The PDK used here is ASAP7 with modified .lib files: the timing, capacitance and power values were changed, while the .lef, .gds and wire RC files are unchanged. All results below are for the modified .lib, and differ from what the original PDK gives.

### config.mk
export PLATFORM = asap7
export DESIGN_NAME = fifo_ptr_ctrl16
export DESIGN_NICKNAME = d
export VERILOG_FILES = /design/src/rtl/fifo_pkg.sv /design/src/rtl/addsub5.sv /design/src/rtl/fifo_ptr_ctrl16.sv
export SDC_FILE = /design/constraint.sdc
export NUM_CORES = 1
export LEC_CHECK = 0
export ABC_CLOCK_PERIOD_IN_PS = 370
export BUFFER_PORTS_ARGS = -buffer_cell BUFx2_ASAP7_75t_R
export CELL_PAD_IN_SITES_DETAIL_PLACEMENT = 0
export CELL_PAD_IN_SITES_GLOBAL_PLACEMENT = 1
export CORE_MARGIN = 1
export CORE_UTILIZATION = 43
export CORNER = WC
export CTS_BUF_LIST = BUFx8_ASAP7_75t_R
export CTS_CLUSTER_DIAMETER = 20
export CTS_CLUSTER_SIZE = 20
export DETAILED_ROUTE_END_ITERATION = 8
export PLACE_DENSITY_LB_ADDON = 0.1
export SLEW_MARGIN = 10
export SYNTH_ARGS = -nofsm -noshare
export SYNTH_HDL_FRONTEND = slang
export SYNTH_SLANG_ARGS = --single-unit
export WC_NLDM_LIB_FILES = /design/modified/asap7sc7p5t_AO_RVT_SS_nldm_211120.lib /design/modified/asap7sc7p5t_INVBUF_RVT_SS_nldm_220122.lib /design/modified/asap7sc7p5t_OA_RVT_SS_nldm_211120.lib /design/modified/asap7sc7p5t_SIMPLE_RVT_SS_nldm_211120.lib /design/modified/asap7sc7p5t_SEQ_RVT_SS_nldm_220123.lib
### constraint.sdc
# times in ps, capacitances in fF
create_clock -name clk -period 370 [get_ports clk]
set_clock_uncertainty 15 [all_clocks]
set_input_delay 18.5 -clock clk [delete_from_list [all_inputs] [get_ports clk]]
set_output_delay 18.5 -clock clk [all_outputs]
set_load 0.5 [all_outputs]
### src/rtl/fifo_pkg.sv
// Shared sizing constants and default thresholds for the 16-entry FIFO controller.
package fifo_pkg;
  localparam int unsigned FIFO_DEPTH       = 16;
  localparam int unsigned FIFO_AW          = 4;
  localparam int unsigned FIFO_PW          = 5;
  localparam int unsigned FIFO_AF_LEVEL    = 14;
  localparam int unsigned FIFO_AE_LEVEL    = 2;
endpackage

### src/rtl/addsub5.sv
// 5-bit add/subtract cell: y = a + b (sub=0) or a - b (sub=1), with carry-out and signed overflow.
module addsub5 (
  input  logic [4:0] a,
  input  logic [4:0] b,
  input  logic       sub,
  output logic [4:0] y,
  output logic       cout,
  output logic       ovf
);
  logic [4:0] b_x;
  logic [5:0] sum;

  // Subtraction as a + ~b + 1.
  assign b_x  = b ^ {5{sub}};
  assign sum  = {1'b0, a} + {1'b0, b_x} + {5'b0, sub};
  assign y    = sum[4:0];
  assign cout = sum[5];
  assign ovf  = (a[4] == b_x[4]) && (sum[4] != a[4]);
endmodule

### src/rtl/fifo_ptr_ctrl16.sv
// Pointer/status controller for a 16-entry synchronous FIFO: gated enables,
// storage addresses, occupancy, thresholds and sticky error flags.
module fifo_ptr_ctrl16
  import fifo_pkg::*;
#(
  parameter int unsigned DEPTH    = FIFO_DEPTH,
  parameter int unsigned AW       = FIFO_AW,
  parameter int unsigned AF_LEVEL = FIFO_AF_LEVEL,
  parameter int unsigned AE_LEVEL = FIFO_AE_LEVEL
) (
  input  logic          clk,
  input  logic          rst,
  input  logic          wr_req,
  input  logic          rd_req,
  output logic          wr_en,
  output logic          rd_en,
  output logic [AW-1:0] waddr,
  output logic [AW-1:0] raddr,
  output logic [4:0]    count,
  output logic          full,
  output logic          empty,
  output logic          almost_full,
  output logic          almost_empty,
  output logic          wr_ovf,
  output logic          rd_udf
);
  localparam logic [FIFO_PW-1:0] AF_L  = FIFO_PW'(AF_LEVEL);
  localparam logic [FIFO_PW-1:0] AE_L  = FIFO_PW'(AE_LEVEL);
  localparam logic [FIFO_PW-1:0] FULLC = FIFO_PW'(DEPTH);

  logic [FIFO_PW-1:0] wptr_q, wptr_d;
  logic [FIFO_PW-1:0] rptr_q, rptr_d;
  logic               wr_ovf_q, wr_ovf_d;
  logic               rd_udf_q, rd_udf_d;
  logic [FIFO_PW-1:0] count_w;
  logic               unused_cout;
  logic               unused_ovf;

  // Modulo-32 difference is the occupancy; carry and overflow carry no meaning here.
  addsub5 u_count_sub (
    .a    (wptr_q),
    .b    (rptr_q),
    .sub  (1'b1),
    .y    (count_w),
    .cout (unused_cout),
    .ovf  (unused_ovf)
  );

  assign full  = (wptr_q[4] != rptr_q[4]) && (wptr_q[3:0] == rptr_q[3:0]);
  assign empty = (wptr_q == rptr_q);
  assign wr_en = wr_req & ~full & ~rst;
  assign rd_en = rd_req & ~empty & ~rst;

  assign count        = count_w;
  assign waddr        = wptr_q[AW-1:0];
  assign raddr        = rptr_q[AW-1:0];
  assign almost_full  = (count_w >= AF_L);
  assign almost_empty = (count_w <= AE_L);
  assign wr_ovf       = wr_ovf_q;
  assign rd_udf       = rd_udf_q;

  always_comb begin
    wptr_d   = wptr_q;
    rptr_d   = rptr_q;
    wr_ovf_d = wr_ovf_q | (wr_req & full);
    rd_udf_d = rd_udf_q | (rd_req & empty);
    if (wr_en) wptr_d = wptr_q + 5'd1;
    if (rd_en) rptr_d = rptr_q + 5'd1;
  end

  always_ff @(posedge clk) begin
    if (rst) begin
      wptr_q   <= '0;
      rptr_q   <= '0;
      wr_ovf_q <= 1'b0;
      rd_udf_q <= 1'b0;
    end else begin
      wptr_q   <= wptr_d;
      rptr_q   <= rptr_d;
      wr_ovf_q <= wr_ovf_d;
      rd_udf_q <= rd_udf_d;
    end
  end

  // Full/empty decoded from pointer bits must always agree with the arithmetic count.
  always_ff @(posedge clk) begin
    if (!rst) begin
      assert (full == (count_w == FULLC));
      assert (empty == (count_w == 5'd0));
    end
  end
endmodule
### asap7_excerpts/config.mk
# Some lines of asap7/config.mk
# The design's config.mk overrides what is set with ?=.
export DONT_USE_CELLS          = *x1p*_ASAP7* *xp*_ASAP7*
export DONT_USE_CELLS          += SDF* ICG*
export PLACE_DENSITY ?= 0.60
export MIN_ROUTING_LAYER       ?= M2
export MIN_CLK_ROUTING_LAYER   ?= M4
export MAX_ROUTING_LAYER       ?= M7
### asap7_excerpts/tech.lef
# Some lines of asap7/lef/asap7_tech_1x_201209.lef
LAYER M1
  TYPE ROUTING ;
  DIRECTION VERTICAL ;
  PITCH 0.036 ;
  WIDTH 0.018 ;
END M1
LAYER M2
  TYPE ROUTING ;
  DIRECTION HORIZONTAL ;
  WIDTH 0.018 ;
  PITCH 0.045 0.036 ;
END M2
LAYER M3
  TYPE ROUTING ;
  DIRECTION VERTICAL ;
  PITCH 0.036 ;
  WIDTH 0.018 ;
END M3
LAYER M4
  TYPE ROUTING ;
  DIRECTION HORIZONTAL ;
  PITCH 0.048 ;
  WIDTH 0.024 ;
END M4
LAYER M5
  TYPE ROUTING ;
  DIRECTION VERTICAL ;
  PITCH 0.048 ;
  WIDTH 0.024 ;
END M5
LAYER M6
  TYPE ROUTING ;
  DIRECTION HORIZONTAL ;
  PITCH 0.064 ;
  WIDTH 0.032 ;
END M6
LAYER M7
  TYPE ROUTING ;
  DIRECTION VERTICAL ;
  PITCH 0.064 ;
  WIDTH 0.032 ;
  TYPE ROUTING ;
  DIRECTION VERTICAL ;
END M7
# Some lines of asap7/lef/asap7sc7p5t_28_R_1x_220121a.lef
SITE asap7sc7p5t
  CLASS CORE ;
  SIZE 0.054 BY 0.270 ;
END asap7sc7p5t
### asap7_excerpts/setRC.tcl
# Some lines of asap7/setRC.tcl
# Resistance in kohm and capacitance in fF, per um of wire. Final timing uses extracted values instead.
set_layer_rc -layer M2 -resistance 4.62311E-02 -capacitance 1.84542E-01
set_layer_rc -layer M3 -resistance 3.63251E-02 -capacitance 1.53955E-01
set_layer_rc -layer M4 -resistance 2.03083E-02 -capacitance 1.89434E-01
set_layer_rc -layer M5 -resistance 1.93005E-02 -capacitance 1.71593E-01
set_layer_rc -layer M6 -resistance 1.18619E-02 -capacitance 1.76146E-01
set_layer_rc -layer M7 -resistance 1.25311E-02 -capacitance 1.47030E-01
set_wire_rc -signal -resistance 3.23151E-02 -capacitance 1.73323E-01
set_wire_rc -clock -resistance 5.13971E-02 -capacitance 1.44549E-01
### asap7_excerpts/modified/cells.lib
/* modified .lib (not the original values) */
/* Excerpt of the modified library that the flow read. Cells: for some kinds of gate, the type with
   the most instances after synthesis of run 1. Some cells of the worst setup path after synthesis
   of run 1 are included. Some of that path's arcs have their delay table, with only the index
   points near the path's slews and loads. Of an arc's conditions, only those that set its delay on
   the path are kept. The other tables are samples, cut to their first index points. All files have
   the units and conditions of the first. Everything else is left out. */
/* /design/modified/asap7sc7p5t_AO_RVT_SS_nldm_211120.lib (modified) */
library (asap7sc7p5t_AO_RVT_SS_nldm_211120) {
  delay_model : table_lookup;
  capacitive_load_unit (1,ff);
  leakage_power_unit : "1pW";
  time_unit : "1ps";
  voltage_unit : "1V";
  nom_voltage : 0.63;
  lu_table_template (delay_template_7x7_x1) {
    variable_1 : input_net_transition;
    variable_2 : total_output_net_capacitance;
  }
  cell (AO21x1_ASAP7_75t_R) {
    area : 0.08748;
    leakage_power () {
      value : 2584.82;
    }
    pin (Y) {
      direction : output;
      function : "(A1 * A2) + (B)";
      timing () {
        related_pin : "A1";
        timing_sense : positive_unate;
        timing_type : combinational;
        cell_rise (delay_template_7x7_x1) {
          index_1 ("5, 10");
          index_2 ("0.72, 1.44");
          values ( \
            "21.3414, 25.8828", \
            "22.4336, 26.9776" \
          );
        }
      }
    }
    pin (A1) {
      direction : input;
      capacitance : 0.586537;
    }
    pin (A2) {
      direction : input;
      capacitance : 0.602207;
    }
    pin (B) {
      direction : input;
      capacitance : 0.603221;
    }
  }
}
/* /design/modified/asap7sc7p5t_INVBUF_RVT_SS_nldm_220122.lib (modified) */
library (asap7sc7p5t_INVBUF_RVT_SS_nldm_211120) {
  lu_table_template (delay_template_7x7_x1) {
    variable_1 : input_net_transition;
    variable_2 : total_output_net_capacitance;
  }
  cell (BUFx2_ASAP7_75t_R) {
    area : 0.0729;
    leakage_power () {
      value : 2753.41;
    }
    pin (Y) {
      direction : output;
      function : "A";
      timing () {
        related_pin : "A";
        timing_sense : positive_unate;
        timing_type : combinational;
        cell_rise (delay_template_7x7_x1) {
          index_1 ("5, 10, 20");
          index_2 ("1.44, 2.88");
          values ( \
            "23.4308, 28.5166", \
            "25.252, 30.3606", \
            "28.7011, 33.7636" \
          );
        }
      }
    }
    pin (A) {
      direction : input;
      capacitance : 0.481175;
    }
  }
  cell (INVx1_ASAP7_75t_R) {
    area : 0.04374;
    leakage_power () {
      value : 1470.89;
    }
    pin (Y) {
      direction : output;
      function : "!A";
    }
    pin (A) {
      direction : input;
      capacitance : 0.752396;
    }
  }
  cell (INVx4_ASAP7_75t_R) {
    area : 0.08748;
    pin (Y) {
      direction : output;
      function : "!A";
      timing () {
        related_pin : "A";
        timing_sense : negative_unate;
        timing_type : combinational;
        cell_rise (delay_template_7x7_x1) {
          index_1 ("20, 40, 80");
          index_2 ("2.88, 5.76");
          values ( \
            "10.8851, 14.6121", \
            "14.4108, 19.5439", \
            "19.0127, 26.2166" \
          );
        }
      }
    }
    pin (A) {
      direction : input;
      capacitance : 2.82222;
    }
  }
}
/* /design/modified/asap7sc7p5t_OA_RVT_SS_nldm_211120.lib (modified) */
library (asap7sc7p5t_OA_RVT_SS_nldm_211120) {
  lu_table_template (delay_template_7x7_x1) {
    variable_1 : input_net_transition;
    variable_2 : total_output_net_capacitance;
  }
  cell (OA31x2_ASAP7_75t_R) {
    area : 0.2187;
    leakage_power () {
      value : 4430.67;
    }
    pin (Y) {
      direction : output;
      function : "(A1 * B1) + (A2 * B1) + (A3 * B1)";
      timing () {
        related_pin : "A1";
        timing_sense : positive_unate;
        timing_type : combinational;
        cell_rise (delay_template_7x7_x1) {
          index_1 ("5, 10");
          index_2 ("1.44, 2.88");
          values ( \
            "35.2069, 40.8447", \
            "36.4967, 42.1519" \
          );
        }
      }
    }
    pin (A1) {
      direction : input;
      capacitance : 0.927899;
    }
    pin (A2) {
      direction : input;
      capacitance : 0.932712;
    }
    pin (A3) {
      direction : input;
      capacitance : 1.13462;
    }
    pin (B1) {
      direction : input;
      capacitance : 0.526759;
    }
  }
}
/* /design/modified/asap7sc7p5t_SIMPLE_RVT_SS_nldm_211120.lib (modified) */
library (asap7sc7p5t_SIMPLE_RVT_SS_nldm_211120) {
  lu_table_template (delay_template_7x7_x1) {
    variable_1 : input_net_transition;
    variable_2 : total_output_net_capacitance;
  }
  power_lut_template (power_template_7x7_x1) {
    variable_1 : input_transition_time;
    variable_2 : total_output_net_capacitance;
  }
  cell (AND2x2_ASAP7_75t_R) {
    area : 0.08748;
    leakage_power () {
      value : 4923.44;
    }
    pin (Y) {
      direction : output;
      function : "(A * B)";
      internal_power () {
        related_pin : "B";
        rise_power (power_template_7x7_x1) {
          index_1 ("5, 10");
          index_2 ("1.44, 2.88, 5.76");
          values ( \
            "0.147179, 0.153592, 0.159287", \
            "0.145379, 0.151367, 0.157218" \
          );
        }
      }
    }
    pin (A) {
      direction : input;
      capacitance : 0.456446;
    }
    pin (B) {
      direction : input;
      capacitance : 0.500196;
    }
  }
  cell (AND2x4_ASAP7_75t_R) {
    area : 0.1458;
    pin (Y) {
      direction : output;
      function : "(A * B)";
      timing () {
        related_pin : "B";
        timing_sense : positive_unate;
        timing_type : combinational;
        cell_rise (delay_template_7x7_x1) {
          index_1 ("10, 20");
          index_2 ("2.88, 5.76");
          values ( \
            "15.3203, 18.3561", \
            "17.1222, 20.1482" \
          );
        }
      }
    }
    pin (A) {
      direction : input;
      capacitance : 0.971869;
    }
    pin (B) {
      direction : input;
      capacitance : 0.93317;
    }
  }
  cell (MAJx2_ASAP7_75t_R) {
    area : 0.13122;
    leakage_power () {
      value : 4789.36;
    }
    pin (Y) {
      direction : output;
      function : "(A * B) + (A * C) + (B * C)";
      timing () {
        related_pin : "A";
        timing_sense : positive_unate;
        timing_type : combinational;
        cell_rise (delay_template_7x7_x1) {
          index_1 ("5, 10");
          index_2 ("1.44, 2.88");
          values ( \
            "18.3918, 21.8077", \
            "19.2765, 22.6829" \
          );
        }
      }
    }
    pin (A) {
      direction : input;
      capacitance : 0.617027;
    }
    pin (B) {
      direction : input;
      capacitance : 1.16132;
    }
    pin (C) {
      direction : input;
      capacitance : 0.979709;
    }
  }
  cell (NAND2x1_ASAP7_75t_R) {
    area : 0.08748;
    leakage_power () {
      value : 2080.6;
    }
    pin (Y) {
      direction : output;
      function : "(!A) + (!B)";
      timing () {
        related_pin : "A";
        timing_sense : negative_unate;
        timing_type : combinational;
        cell_rise (delay_template_7x7_x1) {
          index_1 ("5, 10, 20");
          index_2 ("0.72, 1.44");
          values ( \
            "7.69906, 10.1403", \
            "8.54474, 11.007", \
            "10.3643, 12.8116" \
          );
        }
      }
    }
    pin (A) {
      direction : input;
      capacitance : 0.832409;
    }
    pin (B) {
      direction : input;
      capacitance : 0.832;
    }
  }
  cell (NOR3x1_ASAP7_75t_R) {
    area : 0.16038;
    leakage_power () {
      value : 3403.74;
    }
    pin (Y) {
      direction : output;
      function : "(!A * !B * !C)";
      timing () {
        related_pin : "A";
        timing_sense : negative_unate;
        timing_type : combinational;
        cell_rise (delay_template_7x7_x1) {
          index_1 ("5, 10, 20");
          index_2 ("0.72, 1.44");
          values ( \
            "8.89363, 11.9754", \
            "9.57568, 12.6909", \
            "11.2401, 14.2689" \
          );
        }
      }
    }
    pin (A) {
      direction : input;
      capacitance : 1.48398;
    }
    pin (B) {
      direction : input;
      capacitance : 1.4385;
    }
    pin (C) {
      direction : input;
      capacitance : 1.38436;
    }
  }
  cell (OR3x2_ASAP7_75t_R) {
    area : 0.10206;
    pin (Y) {
      direction : output;
      function : "(A) + (B) + (C)";
      timing () {
        related_pin : "B";
        timing_sense : positive_unate;
        timing_type : combinational;
        cell_rise (delay_template_7x7_x1) {
          index_1 ("10, 20");
          index_2 ("1.44, 2.88, 5.76");
          values ( \
            "16.067, 19.4749, 25.8007", \
            "18.5553, 21.951, 28.2735" \
          );
        }
      }
    }
    pin (A) {
      direction : input;
      capacitance : 0.604714;
    }
    pin (B) {
      direction : input;
      capacitance : 0.559636;
    }
    pin (C) {
      direction : input;
      capacitance : 0.592126;
    }
  }
  cell (OR5x2_ASAP7_75t_R) {
    area : 0.13122;
    leakage_power () {
      value : 2617.17;
    }
    pin (Y) {
      direction : output;
      function : "(A) + (B) + (C) + (D) + (E)";
    }
    pin (A) {
      direction : input;
      capacitance : 0.530616;
    }
    pin (B) {
      direction : input;
      capacitance : 0.47528;
    }
    pin (C) {
      direction : input;
      capacitance : 0.473463;
    }
    pin (D) {
      direction : input;
      capacitance : 0.476042;
    }
    pin (E) {
      direction : input;
      capacitance : 0.517573;
    }
  }
  cell (XNOR2x2_ASAP7_75t_R) {
    area : 0.16038;
    leakage_power () {
      value : 7576.71;
    }
    pin (Y) {
      direction : output;
      function : "(A * B) + (!A * !B)";
      internal_power () {
        related_pin : "B";
        when : "!A";
        rise_power (power_template_7x7_x1) {
          index_1 ("5, 10");
          index_2 ("1.44, 2.88, 5.76");
          values ( \
            "0.292247, 0.296417, 0.300453", \
            "0.289573, 0.293655, 0.297707" \
          );
        }
      }
    }
    pin (A) {
      direction : input;
      capacitance : 1.07361;
    }
    pin (B) {
      direction : input;
      capacitance : 1.02196;
    }
  }
  cell (XOR2x2_ASAP7_75t_R) {
    area : 0.16038;
    pin (Y) {
      direction : output;
      function : "(A * !B) + (!A * B)";
      timing () {
        related_pin : "B";
        timing_sense : negative_unate;
        timing_type : combinational;
        when : "A";
        cell_fall (delay_template_7x7_x1) {
          index_1 ("80, 160");
          index_2 ("1.44, 2.88");
          values ( \
            "36.8797, 39.9657", \
            "42.9321, 46.0373" \
          );
        }
      }
    }
    pin (A) {
      direction : input;
      capacitance : 1.00823;
    }
    pin (B) {
      direction : input;
      capacitance : 1.07238;
    }
  }
}
/* /design/modified/asap7sc7p5t_SEQ_RVT_SS_nldm_220123.lib (modified) */
library (asap7sc7p5t_SEQ_RVT_SS_nldm_220123) {
  lu_table_template (delay_template_7x7) {
    variable_1 : input_net_transition;
    variable_2 : total_output_net_capacitance;
  }
  power_lut_template (passive_power_template_7x1) {
    variable_1 : input_transition_time;
  }
  cell (DFFHQNx1_ASAP7_75t_R) {
    area : 0.2916;
    leakage_power () {
      value : 3966.78;
    }
    pin (QN) {
      direction : output;
      function : "IQN";
      timing () {
        related_pin : "CLK";
        timing_sense : non_unate;
        timing_type : rising_edge;
        cell_rise (delay_template_7x7) {
          index_1 ("5, 10");
          index_2 ("5.76, 11.52, 23.04");
          values ( \
            "98.0406, 131.86, 197.667", \
            "99.6462, 133.468, 199.275" \
          );
        }
      }
    }
    pin (CLK) {
      direction : input;
      capacitance : 0.527033;
      internal_power () {
        when : "(!D * !QN)";
        fall_power (passive_power_template_7x1) {
          index_1 ("5, 10, 20");
          values ( \
            "0.338476, 0.336899, 0.333827" \
          );
        }
      }
    }
    pin (D) {
      direction : input;
      capacitance : 0.619177;
    }
    ff (IQN,IQNN) {
      clocked_on : "CLK";
      next_state : "!D";
    }
  }
}
# results with the modified .lib
; ---- Word level (Yosys, flattened, before mapping)
; Index checks and enable logic that the tools add are counted.
[word_totals]
register_bits = 12
[op_classes]
n_eq_ne = 3
n_reduce_logical = 1
bitwise = 12
order_cmp = 2
addsub = 4
[op_table]
columns = op, count
row1 = $add 5x1->5 const B, 3
row2 = $and 1x1->1, 6
row3 = $add 5x5->5, 1
row4 = $eq 5x5->1, 1
row5 = $ge 5x4->1 const B, 1
row6 = $le 5x2->1 const B, 1
row7 = $not 5->5, 1
row8 = $eq 4x4->1, 1
row9 = $not 1->1, 3
row10 = $or 1x1->1, 2
row11 = $logic_and 1x1->1, 1
row12 = $ne 1x1->1, 1

; ---- Depth between registers and ports, before layout
; Gate-level depths: netlist of run 1.
[depth]
word_depth = 5
ltp_mapped = 8

; ---- By module
; Synthesis of run 1 repeated with hierarchy kept, for this count alone.
[unflattened]
hier_cells = 161
area_unflattened_um2 = 18.196
[modules_own_cells]
columns = module, cells_per_inst, n_inst, seq_area_each_um2, area_per_inst_um2
row1 = fifo_ptr_ctrl16, 97, 1, 3.499, 11.095
row2 = addsub5, 64, 1, 0.000, 7.100

; ---- Worst setup path before layout of run 1
; Ideal clock, no wire load.
[synth_path]
path_kind = register -> register
startpoint = reg wptr_q[1]
endpoint = reg rptr_q[3]
t_arrival_ps = 274.0
t_required_ps = 331.6
stages_incl_launch_ff = 7
setup_time_ps = 23.4
setup_slack_ps = 57.6
path_buffers = 0
cell_sequence = DFFHQNx1 -> XOR2x2 -> OR5x2 -> INVx4 -> OR3x2 -> XNOR2x1 -> AND2x4
[synth_between]
elab_chain_len = 4
[synth_lines]
columns = item, line_no
row1 = from (decl), fifo_ptr_ctrl16.sv:31  ; logic [FIFO_PW-1:0] wptr_q, wptr_d;
row2 = from (signal assigned), fifo_ptr_ctrl16.sv:78  ; wptr_q <= wptr_d;
row3 = $eq 5x5->1, fifo_ptr_ctrl16.sv:50  ; assign empty = (wptr_q == rptr_q);
row4 = via empty, fifo_ptr_ctrl16.sv:21  ; output logic empty,
row5 = $not 1->1, fifo_ptr_ctrl16.sv:52  ; assign rd_en = rd_req & ~empty & ~rst;
row6 = $and 1x1->1 (2 in a row), fifo_ptr_ctrl16.sv:52
row7 = to (signal assigned), fifo_ptr_ctrl16.sv:79  ; rptr_q <= rptr_d;
row8 = to (decl), fifo_ptr_ctrl16.sv:32  ; logic [FIFO_PW-1:0] rptr_q, rptr_d;
; The timed path passes the listed nets, and every way through them passes these cells.
; A chain may end at the register's enable or synchronous reset.

; ---- Worst setup path in the final report of run 1
[layout_path]
startpoint = reg wptr_q[1]
endpoint = out almost_full
[layout_between]
elab_chain_len = 3
[layout_lines]
columns = item, line_no
row1 = $add 5x5->5, addsub5.sv:15  ; assign sum = {1'b0, a} + {1'b0, b_x} + {5'b0, sub};
row2 = $add 5x1->5, addsub5.sv:15
row3 = $ge 5x4->1, fifo_ptr_ctrl16.sv:57  ; assign almost_full = (count_w >= AF_L);
row4 = to (decl), fifo_ptr_ctrl16.sv:22  ; output logic almost_full,
; Every way passes these cells.

; ---- Cells and area after synthesis of run 1, for the excerpt's cell types
[synth_cells_by_type]
columns = cell_type, count, area_um2
row1 = DFFHQNx1, 12, 3.499
row2 = AND2x2, 10, 0.875
row3 = INVx1, 10, 0.437
row4 = BUFx2, 9, 0.656
row5 = XNOR2x2, 7, 1.123
row6 = XOR2x2, 4, 0.642
row7 = NOR3x1, 3, 0.481
row8 = AO21x1, 3, 0.262
row9 = OA31x2, 2, 0.437
row10 = AND2x4, 2, 0.292
row11 = MAJx2, 2, 0.262
row12 = OR5x2, 2, 0.262
row13 = NAND2x1, 2, 0.175
row14 = OR3x2, 1, 0.102
row15 = INVx4, 1, 0.087
row16 = other types (15), 28, 3.280
row17 = all cells, 98, 12.874

; ---- Cell delays on the worst setup path before layout of run 1
; Ideal clock, no wire load.
[synth_path_start]
path_kind = register -> register
launch_clock_arrival_ps = 0.0
[synth_arcs]
columns = cell_type, pins, edges, input_transition_ps, fanout, load_fF, arc_delay_ps
row1 = DFFHQNx1, CLK -> QN, rise -> rise, 0.0, 4, 6.02, 98.0
row2 = XOR2x2, B -> Y, rise -> fall, 89.6, 2, 1.04, 36.7
row3 = OR5x2, E -> Y, fall -> fall, 12.3, 3, 4.34, 67.9
row4 = INVx4, A -> Y, fall -> rise, 32.5, 6, 4.47, 15.6
row5 = OR3x2, B -> Y, rise -> rise, 18.5, 2, 2.18, 19.9
row6 = XNOR2x1, B -> Y, rise -> rise, 14.0, 1, 0.93, 21.2
row7 = AND2x4, B -> Y, rise -> rise, 19.4, 1, 0.62, 14.6
[synth_path_end]
t_arrival_ps = 274.0
t_required_ps = 331.6
setup_slack_ps = 57.6

# results with the modified .lib
==> run metrics, run 1 <==
Worst path slowest cell=DFFHQNx2; WL/cell=between 1 and 1.5 um; Total Power=between 0.1 and 0.15 mW; area grow syn2layout=34.7%; syn nets=roughly 100; total die area=about 56 sq um; Ports=25; CP peak stage delay=98 ps; via count=884; die height=around 7.5 um; Slew Limit Fails=0; clk buf depth=2; largest net degree at the start of global routing=12; number of diodes=0; LEAKAGE=479 nW; Port Buffers=24; outcome=complete, but fails checks; core area=between 20 and 30 sq um; top-count cell post-synth=DFFHQNx1; synthesized area=about 13 sq um; worst hold path class=primary input to flip-flop; CP required=337 ps; Fmax=2650 MHz; max-cap viol count=0; Async S/R FF share, synth=0; setup ws final=-7.13 ps; Detailed Place HPWL=178 um; Worst VDD drop=3.35 mV; H-tree depth=1; crit path kind=flip-flop to primary output; Util after Layout=0.626; Post-Route WL=231 um; cell row count=19; Pwr per Cell Area=5930 nW/um^2; yosys warns=1; first-pass GRT wire length=403 um; DRC=0; unrepaired setup endpoints after global routing=yes; commonest cells in the synthesized netlist=DFFHQNx1 (12), AND2x2 (10), INVx1 (10); ratio of cells with drive above 1 in the final layout=0.662; GRT overflow=0; clock slew at reported path FFs=18 ps; Period Utilization, post-route=1.02; fin nets=approximately 140; CTS tree=done; crit-path cells=INVx2 > OA31x2 > OA31x2 > XNOR2x2 > AO21x1 > BUFx3; Via density=5.08; GRT Resource Usage Total=0.0547; Hold Fails Final Rpt=1; violated checks=hold timing, setup timing; max_slew headroom=0.755; Distinct cells, synth=30; Worst EP arrival=344 ps; setup slack after placement=31.9 ps; Initial Util=0.465; Final min period=377 ps; Worst-Margin Slew=78.5 ps; gate count of the mapped netlist=98; Synth Register Bits=12; Synth Area per Inst=0.131 sq um; number of detailed-route iterations in the first pass=2; worst skew pair latency=a little under 60 ps; Crit. End Element=primary output; post-synthesis sequential area ratio=0.272; Buf+Inv Stages, Crit Path=2; Yosys top cell by area=DFFHQNx1; Root Buffer=BUFx8; Synth Flop Type=DFFHQNx1; area share of the largest cell type after synthesis=0.272; startpoint class of the critical path=flip-flop; DRT antenna net count=0; CTS Sinks=12; Hold Worst Slack=-0.0815 ps; Synth area leaders=DFFHQNx1 (27%), XNOR2x2 (8.7%), AND2x2 (6.8%), XNOR2x1 (5.4%), BUFx2 (5.1%); die width=7.47 um; clock buffers created by TritonCTS=3; GP Congestion=0.501; CP top delay family=compound AO/OA/AOI/OAI gates; crit-path most repeated cell=OA31x2; crit path max fanout=4; DR iter-0 viols=20; Setup Viol. Count Final=1; vias in the first global route=884
==> cells by family after synthesis <==
group / after synthesis / synth area share
AND/OR/NAND/NOR: 30 / 0.245
buffers and inverters: 27 / 0.143
AO/OA/AOI/OAI: 10 / 0.0997
adder cells (fa/ha/maj): 3 / 0.0362
flip-flops: 12 / 0.272
XOR/XNOR: 16 / 0.205
==> cell type report <==
type | instances | area (sq um)
clock buffer | 4 | 0.700
fill | 160 | 10.4
inverter | 15 | 0.773
multi-input combinational | 59 | 7.54
sequential | 12 | 3.51
tap | 38 | 1.11
timing repair buffer | 46 | 3.70
==> power breakdown <==
group,internal (mW),switching (mW),total [mW]
Combinational,0.0227,0.0190,0.0421
Sequential,0.0248,0.00171,0.0265
Clock,0.0223,0.0118,0.0342
Total,0.0697,0.0325,0.103
==> through the flow <==
stage | cell area (sq um) | instances | TNS [ps]
floorplan | 12.9 | 98 | 0
global placement | 14.9 | 151 | 0
detailed placement | 14.9 | 151 | 0
CTS | 16.7 | 167 | -12.7
global route | 17.3 | 174 | -19.1
finish | 17.3 | 174 | -7.13
==> worst reg2reg max path: stages, from the launching register on <==
cell and delay (ps):
DFFHQNx2 98, BUFx6f 37, XOR2x2 28, OR5x2 63, BUFx3 34, AND3x1 20, XNOR2x2 29, AND2x2 14
==> flip-flops by register name, indices dropped and copies added, names as in the netlist <==
register	cells
rd_udf	1
rptr_q	5
wptr_q	5
wr_ovf	1
==> cells in the final DEF, fill, tap and decap left out, types with 2 or more instances in the layout <==
master     n
OA31x2     2
INVx2      3
NOR3x1     3
AND2x4     2
AND2x2    10
BUFx8      4
INVx1     10
NAND2x1    2
OA21x2     2
XNOR2x1    4
AND4x1     2
XNOR2x2    7
BUFx2     26
OR4x2      2
OR5x2      2
AND3x1     5
AO21x1     3
BUFx3     19
MAJx2      2
XOR2x2     4
DFFHQNx1  11
==> timing repair <==
item,4_1_cts,5_1_grt
setup buffers,8,7
hold endpoints to repair,3,0
pin swaps,7,7
gates cloned,0,0
gates resized for setup,4,0
hold buffers,4,0
setup endpoints to repair,3,4
==> path summary, 6_finish.rpt <==
| path | from | to | slack (ps) | cells past startpoint |
|---|---|---|---|---|
| max | wptr_q[1] | almost_full | -7 | 6 |
| min | wr_req | wr_ovf | -0.08 | 3 |
| max reg2reg | wptr_q[1] | rptr_q[1] | 18 | 7 |
| min reg2reg | rd_udf | rd_udf | 57 | 1 |
==> routing by layer <==
| metal | wire length [um] | vias to the layer above | GRT usage |
|---|---|---|---|
| M7 | 0 | - | 0 |
| M6 | 0 | 0 | 0 |
| M5 | 9 | 0 | 0.0163 |
| M4 | 20 | 11 | 0.0275 |
| M3 | 103 | 38 | 0.101 |
| M2 | 98 | 466 | 0.123 |
| M1 | - | 369 | - |
(Power assumes the default switching activity.)
==> run 2, diff against run 1 <==
--- a/config.mk
+++ b/config.mk
@@ -10,9 +10,8 @@
 export CELL_PAD_IN_SITES_DETAIL_PLACEMENT = 0
 export CELL_PAD_IN_SITES_GLOBAL_PLACEMENT = 1
 export CORE_MARGIN = 1
-export CORE_UTILIZATION = 43
+export CORE_UTILIZATION = 41
 export CORNER = WC
-export CTS_BUF_LIST = BUFx8_ASAP7_75t_R
 export CTS_CLUSTER_DIAMETER = 20
 export CTS_CLUSTER_SIZE = 20
 export DETAILED_ROUTE_END_ITERATION = 8
# results with the modified .lib
==> run 2 against run 1 <==
Against the previous run: sequential power shrank 2%; worst hold slack gained 6.6 ps; highest routed layer unchanged; sequential cell count is the same; die area grew 3.6%; clock power shrank 54%; final cell count grew 5.7%; non-clock buffer count grew 9; combinational power grew 6.2%; the flow finishes with violations (setup timing); utilization shrank 3.8 points; largest power group unchanged; sequential share of layout area shrank 0.35 points; largest cell class unchanged.
==> run metrics, run 2 (synthesis results as in run 1) <==
M3 Use GR=0.0983; GRT overflow=0; Initial Util=0.429; die width=7.60 um; unrepaired setup endpoints after global routing=yes; Util after Layout=0.587; Worst VDD drop=around 3.4 mV; final std cells w/o fill=184; largest registers=rptr_q: 5 flops, wptr_q: 5 flops; Ports=25; H-tree depth=1; most frequent cells in the layout=BUFx2 (29), BUFx3 (29), DFFHQNx1 (11); area grow syn2layout=37.0%; Worst-Margin Slew=75.6 ps; GP Congestion=0.479; Worst Reg-to-Reg Cells=9; setup ws final=-8.67 ps; reg2reg start=rptr_q[0]; CTS Sinks=12; worst skew pair latency=58 ps; dpl cells=roughly 150; violated checks=setup timing; Fmax=between 2000 and 3000 MHz; clk buf depth=2; DRT antenna net count=0; worst hold path class=primary input to flip-flop; crit path max fanout=3; min-delay src=rd_req; Slew Limit Fails=0; Total Power=about 0.086 mW; Worst EP arrival=345 ps; GR peak layer=M2; WL/cell=1.31 um; GRT Resource Usage Total=0.0541; DRC=0; Detailed Place HPWL=178 um; via count=938; DR iter-0 viols=2; die height=7.60 um; ratio of cells with drive above 1 in the final layout=0.681; GRT M4 Usage=0.0249; number of detailed-route iterations in the first pass=2; DP Area=15.1 sq um; max_slew headroom=0.764; number of diodes=0; Root Buffer=BUFx2; Setup Viol. Count Final=2; largest net degree at the start of global routing=12; LEAKAGE=a little under 500 nW; crit path kind=flip-flop to primary output; hold depth=4; fin area=17.6 sq um; first-pass GRT wire length=396 um; clock buffers created by TritonCTS=3; startpoint class of the critical path=flip-flop; CTS tree=done; Via density=~5.1; vias in the first global route=908; fin nets=151; Final min period=379 ps; setup TNS=-12.1 ps; Port Buffers=24; reg2reg end=rptr_q[3]; Fillers=177; Post-Route WL=241 um; core area=30.0 sq um; GR Layer Usage M2=0.118; outcome=complete, but fails checks; Period Utilization, post-route=1.02; cell row count=20; r2r setup slk=14 ps; max-cap viol count=0; CP required=between 300 and 400 ps; Worst Hold Endpoint=rptr_q[0]; Crit. End Element=primary output; Hold Fails Final Rpt=0; Worst Setup SP=wptr_q[1]; Pwr per Cell Area=4900 nW/um^2; total die area=57.8 sq um; clock slew at reported path FFs=36 ps
[run 2: cell count changes in the layout (fill, tap and decap cells not counted), sizes merged]
cell  change
BUF       +8
[run 2: metal layers]
layer / part of all wire / wire [um]
M7: 0 / 0
M5: 0.046 / 11
M2: 0.42 / 102
M4: 0.095 / 23
M3: 0.43 / 104
M6: 0 / 0
[run 2: power by group]
part / leakage (nW) / internal, mW / switching, mW / total, mW
combinational: 445 / 0.0243 / 0.0200 / 0.0447
sequential: 40.1 / 0.0245 / 0.00157 / 0.0261
clock: 4.13 / 0.00509 / 0.0105 / 0.0156
[run 2: what timing repair did]
action,CTS,global route
hold buffers,6,0
endpoints found under the setup margin,4,7
pin swaps,10,3
endpoints found under the hold margin,4,0
setup buffers,16,6
resized for setup,4,1
[run 2: how the worst max path moves through the flow]
stage,to,depth (start not counted)
floorplan,rptr_q[3],6
global placement,almost_full,8
detailed placement,almost_full,8
CTS,almost_full,6
global route,almost_full,6
finish,almost_full,6
[run 2: area by class of cell]
type                            count  area [sq um]  share of cell area
Clock buffer                        3         0.219              0.0124
Timing Repair Buffer               55          4.43               0.251
Inverter                           15         0.773              0.0438
Multi-Input combinational cell     59          7.54               0.427
Sequential cell                    12          3.51               0.199
Tap cell                           40          1.17              0.0661
[run 2: critical path, stage by stage, from the launching register on]
cell and delay (ps):
DFFHQNx2 100, INVx2 20, OA31x2 37, OA31x2 35, XNOR2x2 40, AO21x1 28, BUFx3 24
[run 2: stage by stage]
stage               setup WS [ps]  hold slack, ps
CTS                         -8.79            3.13
global route                -20.7            4.25
floorplan                    57.6            11.4
finish                      -8.67            6.50
detailed placement           33.3            34.4
global placement             37.8            33.9
==> run 3, diff against run 2 <==
--- a/config.mk
+++ b/config.mk
@@ -6,15 +6,15 @@
 export NUM_CORES = 1
 export LEC_CHECK = 0
 export ABC_CLOCK_PERIOD_IN_PS = 370
-export BUFFER_PORTS_ARGS = -buffer_cell BUFx2_ASAP7_75t_R
 export CELL_PAD_IN_SITES_DETAIL_PLACEMENT = 0
 export CELL_PAD_IN_SITES_GLOBAL_PLACEMENT = 1
 export CORE_MARGIN = 1
-export CORE_UTILIZATION = 41
+export CORE_UTILIZATION = 47
 export CORNER = WC
 export CTS_CLUSTER_DIAMETER = 20
 export CTS_CLUSTER_SIZE = 20
 export DETAILED_ROUTE_END_ITERATION = 8
+export DONT_BUFFER_PORTS = 1
 export PLACE_DENSITY_LB_ADDON = 0.1
 export SLEW_MARGIN = 10
 export SYNTH_ARGS = -nofsm -noshare
# results with the modified .lib
==> run 3 against run 2 <==
Against the previous run: the flow now finishes without violations; first-iteration DRC count grew to 4.0 times the previous value; worst hold slack improved by 7.3 ps; sequential power about the same; utilization decreased by 3.7 points; sequential cell count did not move; combinational power down 30%; via count shrank 16%; maximum frequency up 3.9%.
==> run metrics, run 3 (synthesis results as in run 1) <==
Worst VDD drop=approximately 2.5 mV; CP top delay family=flip-flops; crit path max fanout=4; die width=7.23 um; largest net degree at the start of global routing=13; Crit. End Element=primary output; startpoint class of the critical path=flip-flop; WL/cell=1.53 um; Worst Reg-to-Reg Cells=7; GRT Resource Usage Total=0.0579; fin nets=roughly 110; Hold Worst Slack=13.8 ps; core area=26.6 sq um; Ports=25; Total Power=0.0730 mW; worst hold path class=primary input to flip-flop; crit path kind=flip-flop to primary output; crit-path cells=INVx2 > OA31x2 > OA31x2 > XNOR2x2 > AO21x1; first-pass GRT wire length=between 300 and 400 um; largest registers=rptr_q: 5 flops, wptr_q: 5 flops; most common cell after layout, fill and taps aside=BUFx2; DR iter-0 viols=8; Reg power frac=0.361; Worst-Margin Slew=106 ps; hold depth=4; cell row count=19; sw frac=0.388; vias in the first global route=808; Final min period=365 ps; CTS Sinks=12; crit-path most repeated cell=OA31x2; Util after Layout=0.550; setup TNS=0 ps; outcome=complete, no violations; GP Congestion=roughly 0.48; Slew Limit Fails=0; number of detailed-route iterations in the first pass=2; Via density=5.46; clk buf depth=2; DRC=0; cell-internal power=between 0.04 and 0.05 mW; Worst path slowest cell=DFFHQNx2; Buf+Inv Stages, Crit Path=1; most frequent cells in the layout=BUFx2 (14), DFFHQNx1 (11), INVx1 (10), AND2x2 (10), XNOR2x2 (7); Clk pwr share=0.213; total die area=between 50 and 60 sq um; CP peak stage delay=106 ps; final std cells w/o fill=145; DRT antenna net count=0; max_slew headroom=0.668; worst skew pair latency=58 ps; H-tree depth=1; Critical Path Stages=5; LEAKAGE=389 nW; max-cap viol count=0; clock buffers created by TritonCTS=3; Detailed Place HPWL=between 150 and 200 um; clock slew at reported path FFs=36 ps; Period Utilization, post-route=0.985; Fmax=2740 MHz; die height=about 7.2 um; via count=791; unrepaired setup endpoints after global routing=yes; net switching power figure=0.0283 mW; Worst EP arrival=between 300 and 400 ps; GRT overflow=0; number of diodes=0; Hold Fails Final Rpt=0; CTS tree=done; Pwr per Cell Area=4990 nW/um^2; combinational share of power=0.426; Initial Util=0.484; area grow syn2layout=13.6%; dpl cells=126; Post-Route WL=between 200 and 250 um; Port Buffers=0; ratio of cells with drive above 1 in the final layout=0.570; Root Buffer=BUFx2; CP required=337 ps; Setup Viol. Count Final=0
-- run 3: cell types whose count changed in the layout (fill, tap and decap cells not counted) --
cell    delta
BUFx2     -15
BUFx3     -23
BUFx6f     +1
-- run 3: power groups by stage --
stage	clock (mW)	sequential, mW	combinational [mW]
final	0.0155	0.0264	0.0311
after global routing	0.0169	0.0265	0.0328
after CTS	0.0158	0.0265	0.0314
after detailed placement	0	0.0282	0.0263
after global placement	0	0.0282	0.0263
after floorplan	0	0.0271	0.0271
-- run 3: final timing paths --
| check | start | end | slack, ps |
|---|---|---|---|
| worst min-delay path | rst | rptr_q[0] | 14 |
| worst max-delay path | wptr_q[1] | almost_full | 5 |
| worst max register to register | wptr_q[1] | rptr_q[0] | 19 |
| worst min register to register | wptr_q[2] | wptr_q[2] | 80 |
-- run 3: worst reg2reg max path: stages (launching register included) --
cell      delay, ps
DFFHQNx2        106
BUFx3            40
XOR2x2           28
OR5x2            60
AND3x1           20
BUFx2            29
NOR3x1           12
BUFx2            25
-- run 3: per-stage QoR --
stage | cell area (sq um) | setup WS, ps
final | 14.6 | 5.41
after global routing | 14.6 | -7.48
after global placement | 13.1 | 41.8
after detailed placement | 13.1 | 38.4
after floorplan | 12.9 | 57.6
after CTS | 14.5 | 0.0645
-- run 3: repair_timing --
| action | 4_1_cts | 5_1_grt |
|---|---|---|
| gates resized for setup | 1 | 0 |
| hold buffers | 11 | 0 |
| pin swaps | 0 | 1 |
| setup endpoints to repair | 2 | 1 |
| hold endpoints to repair | 12 | 0 |
| setup buffers | 4 | 1 |
-- run 3: layout make-up --
class	instances	area [sq um]
Clock buffer	3	0.219
Fill cell	156	12.0
Inverter	15	0.773
Multi-Input combinational cell	59	7.54
Sequential cell	12	3.51
Tap cell	38	1.11
Timing Repair Buffer	18	1.47
-- run 3: per-layer routing --
metal | vias up | track usage | share of wire | routed length [um]
M7 | - | 0 | 0 | 0
M6 | 0 | 0 | 0 | 0
M5 | 0 | 0.0199 | 0.041 | 9
M4 | 13 | 0.0341 | 0.13 | 28
M3 | 40 | 0.101 | 0.42 | 93
M2 | 425 | 0.133 | 0.41 | 90
M1 | 313 | - | - | -
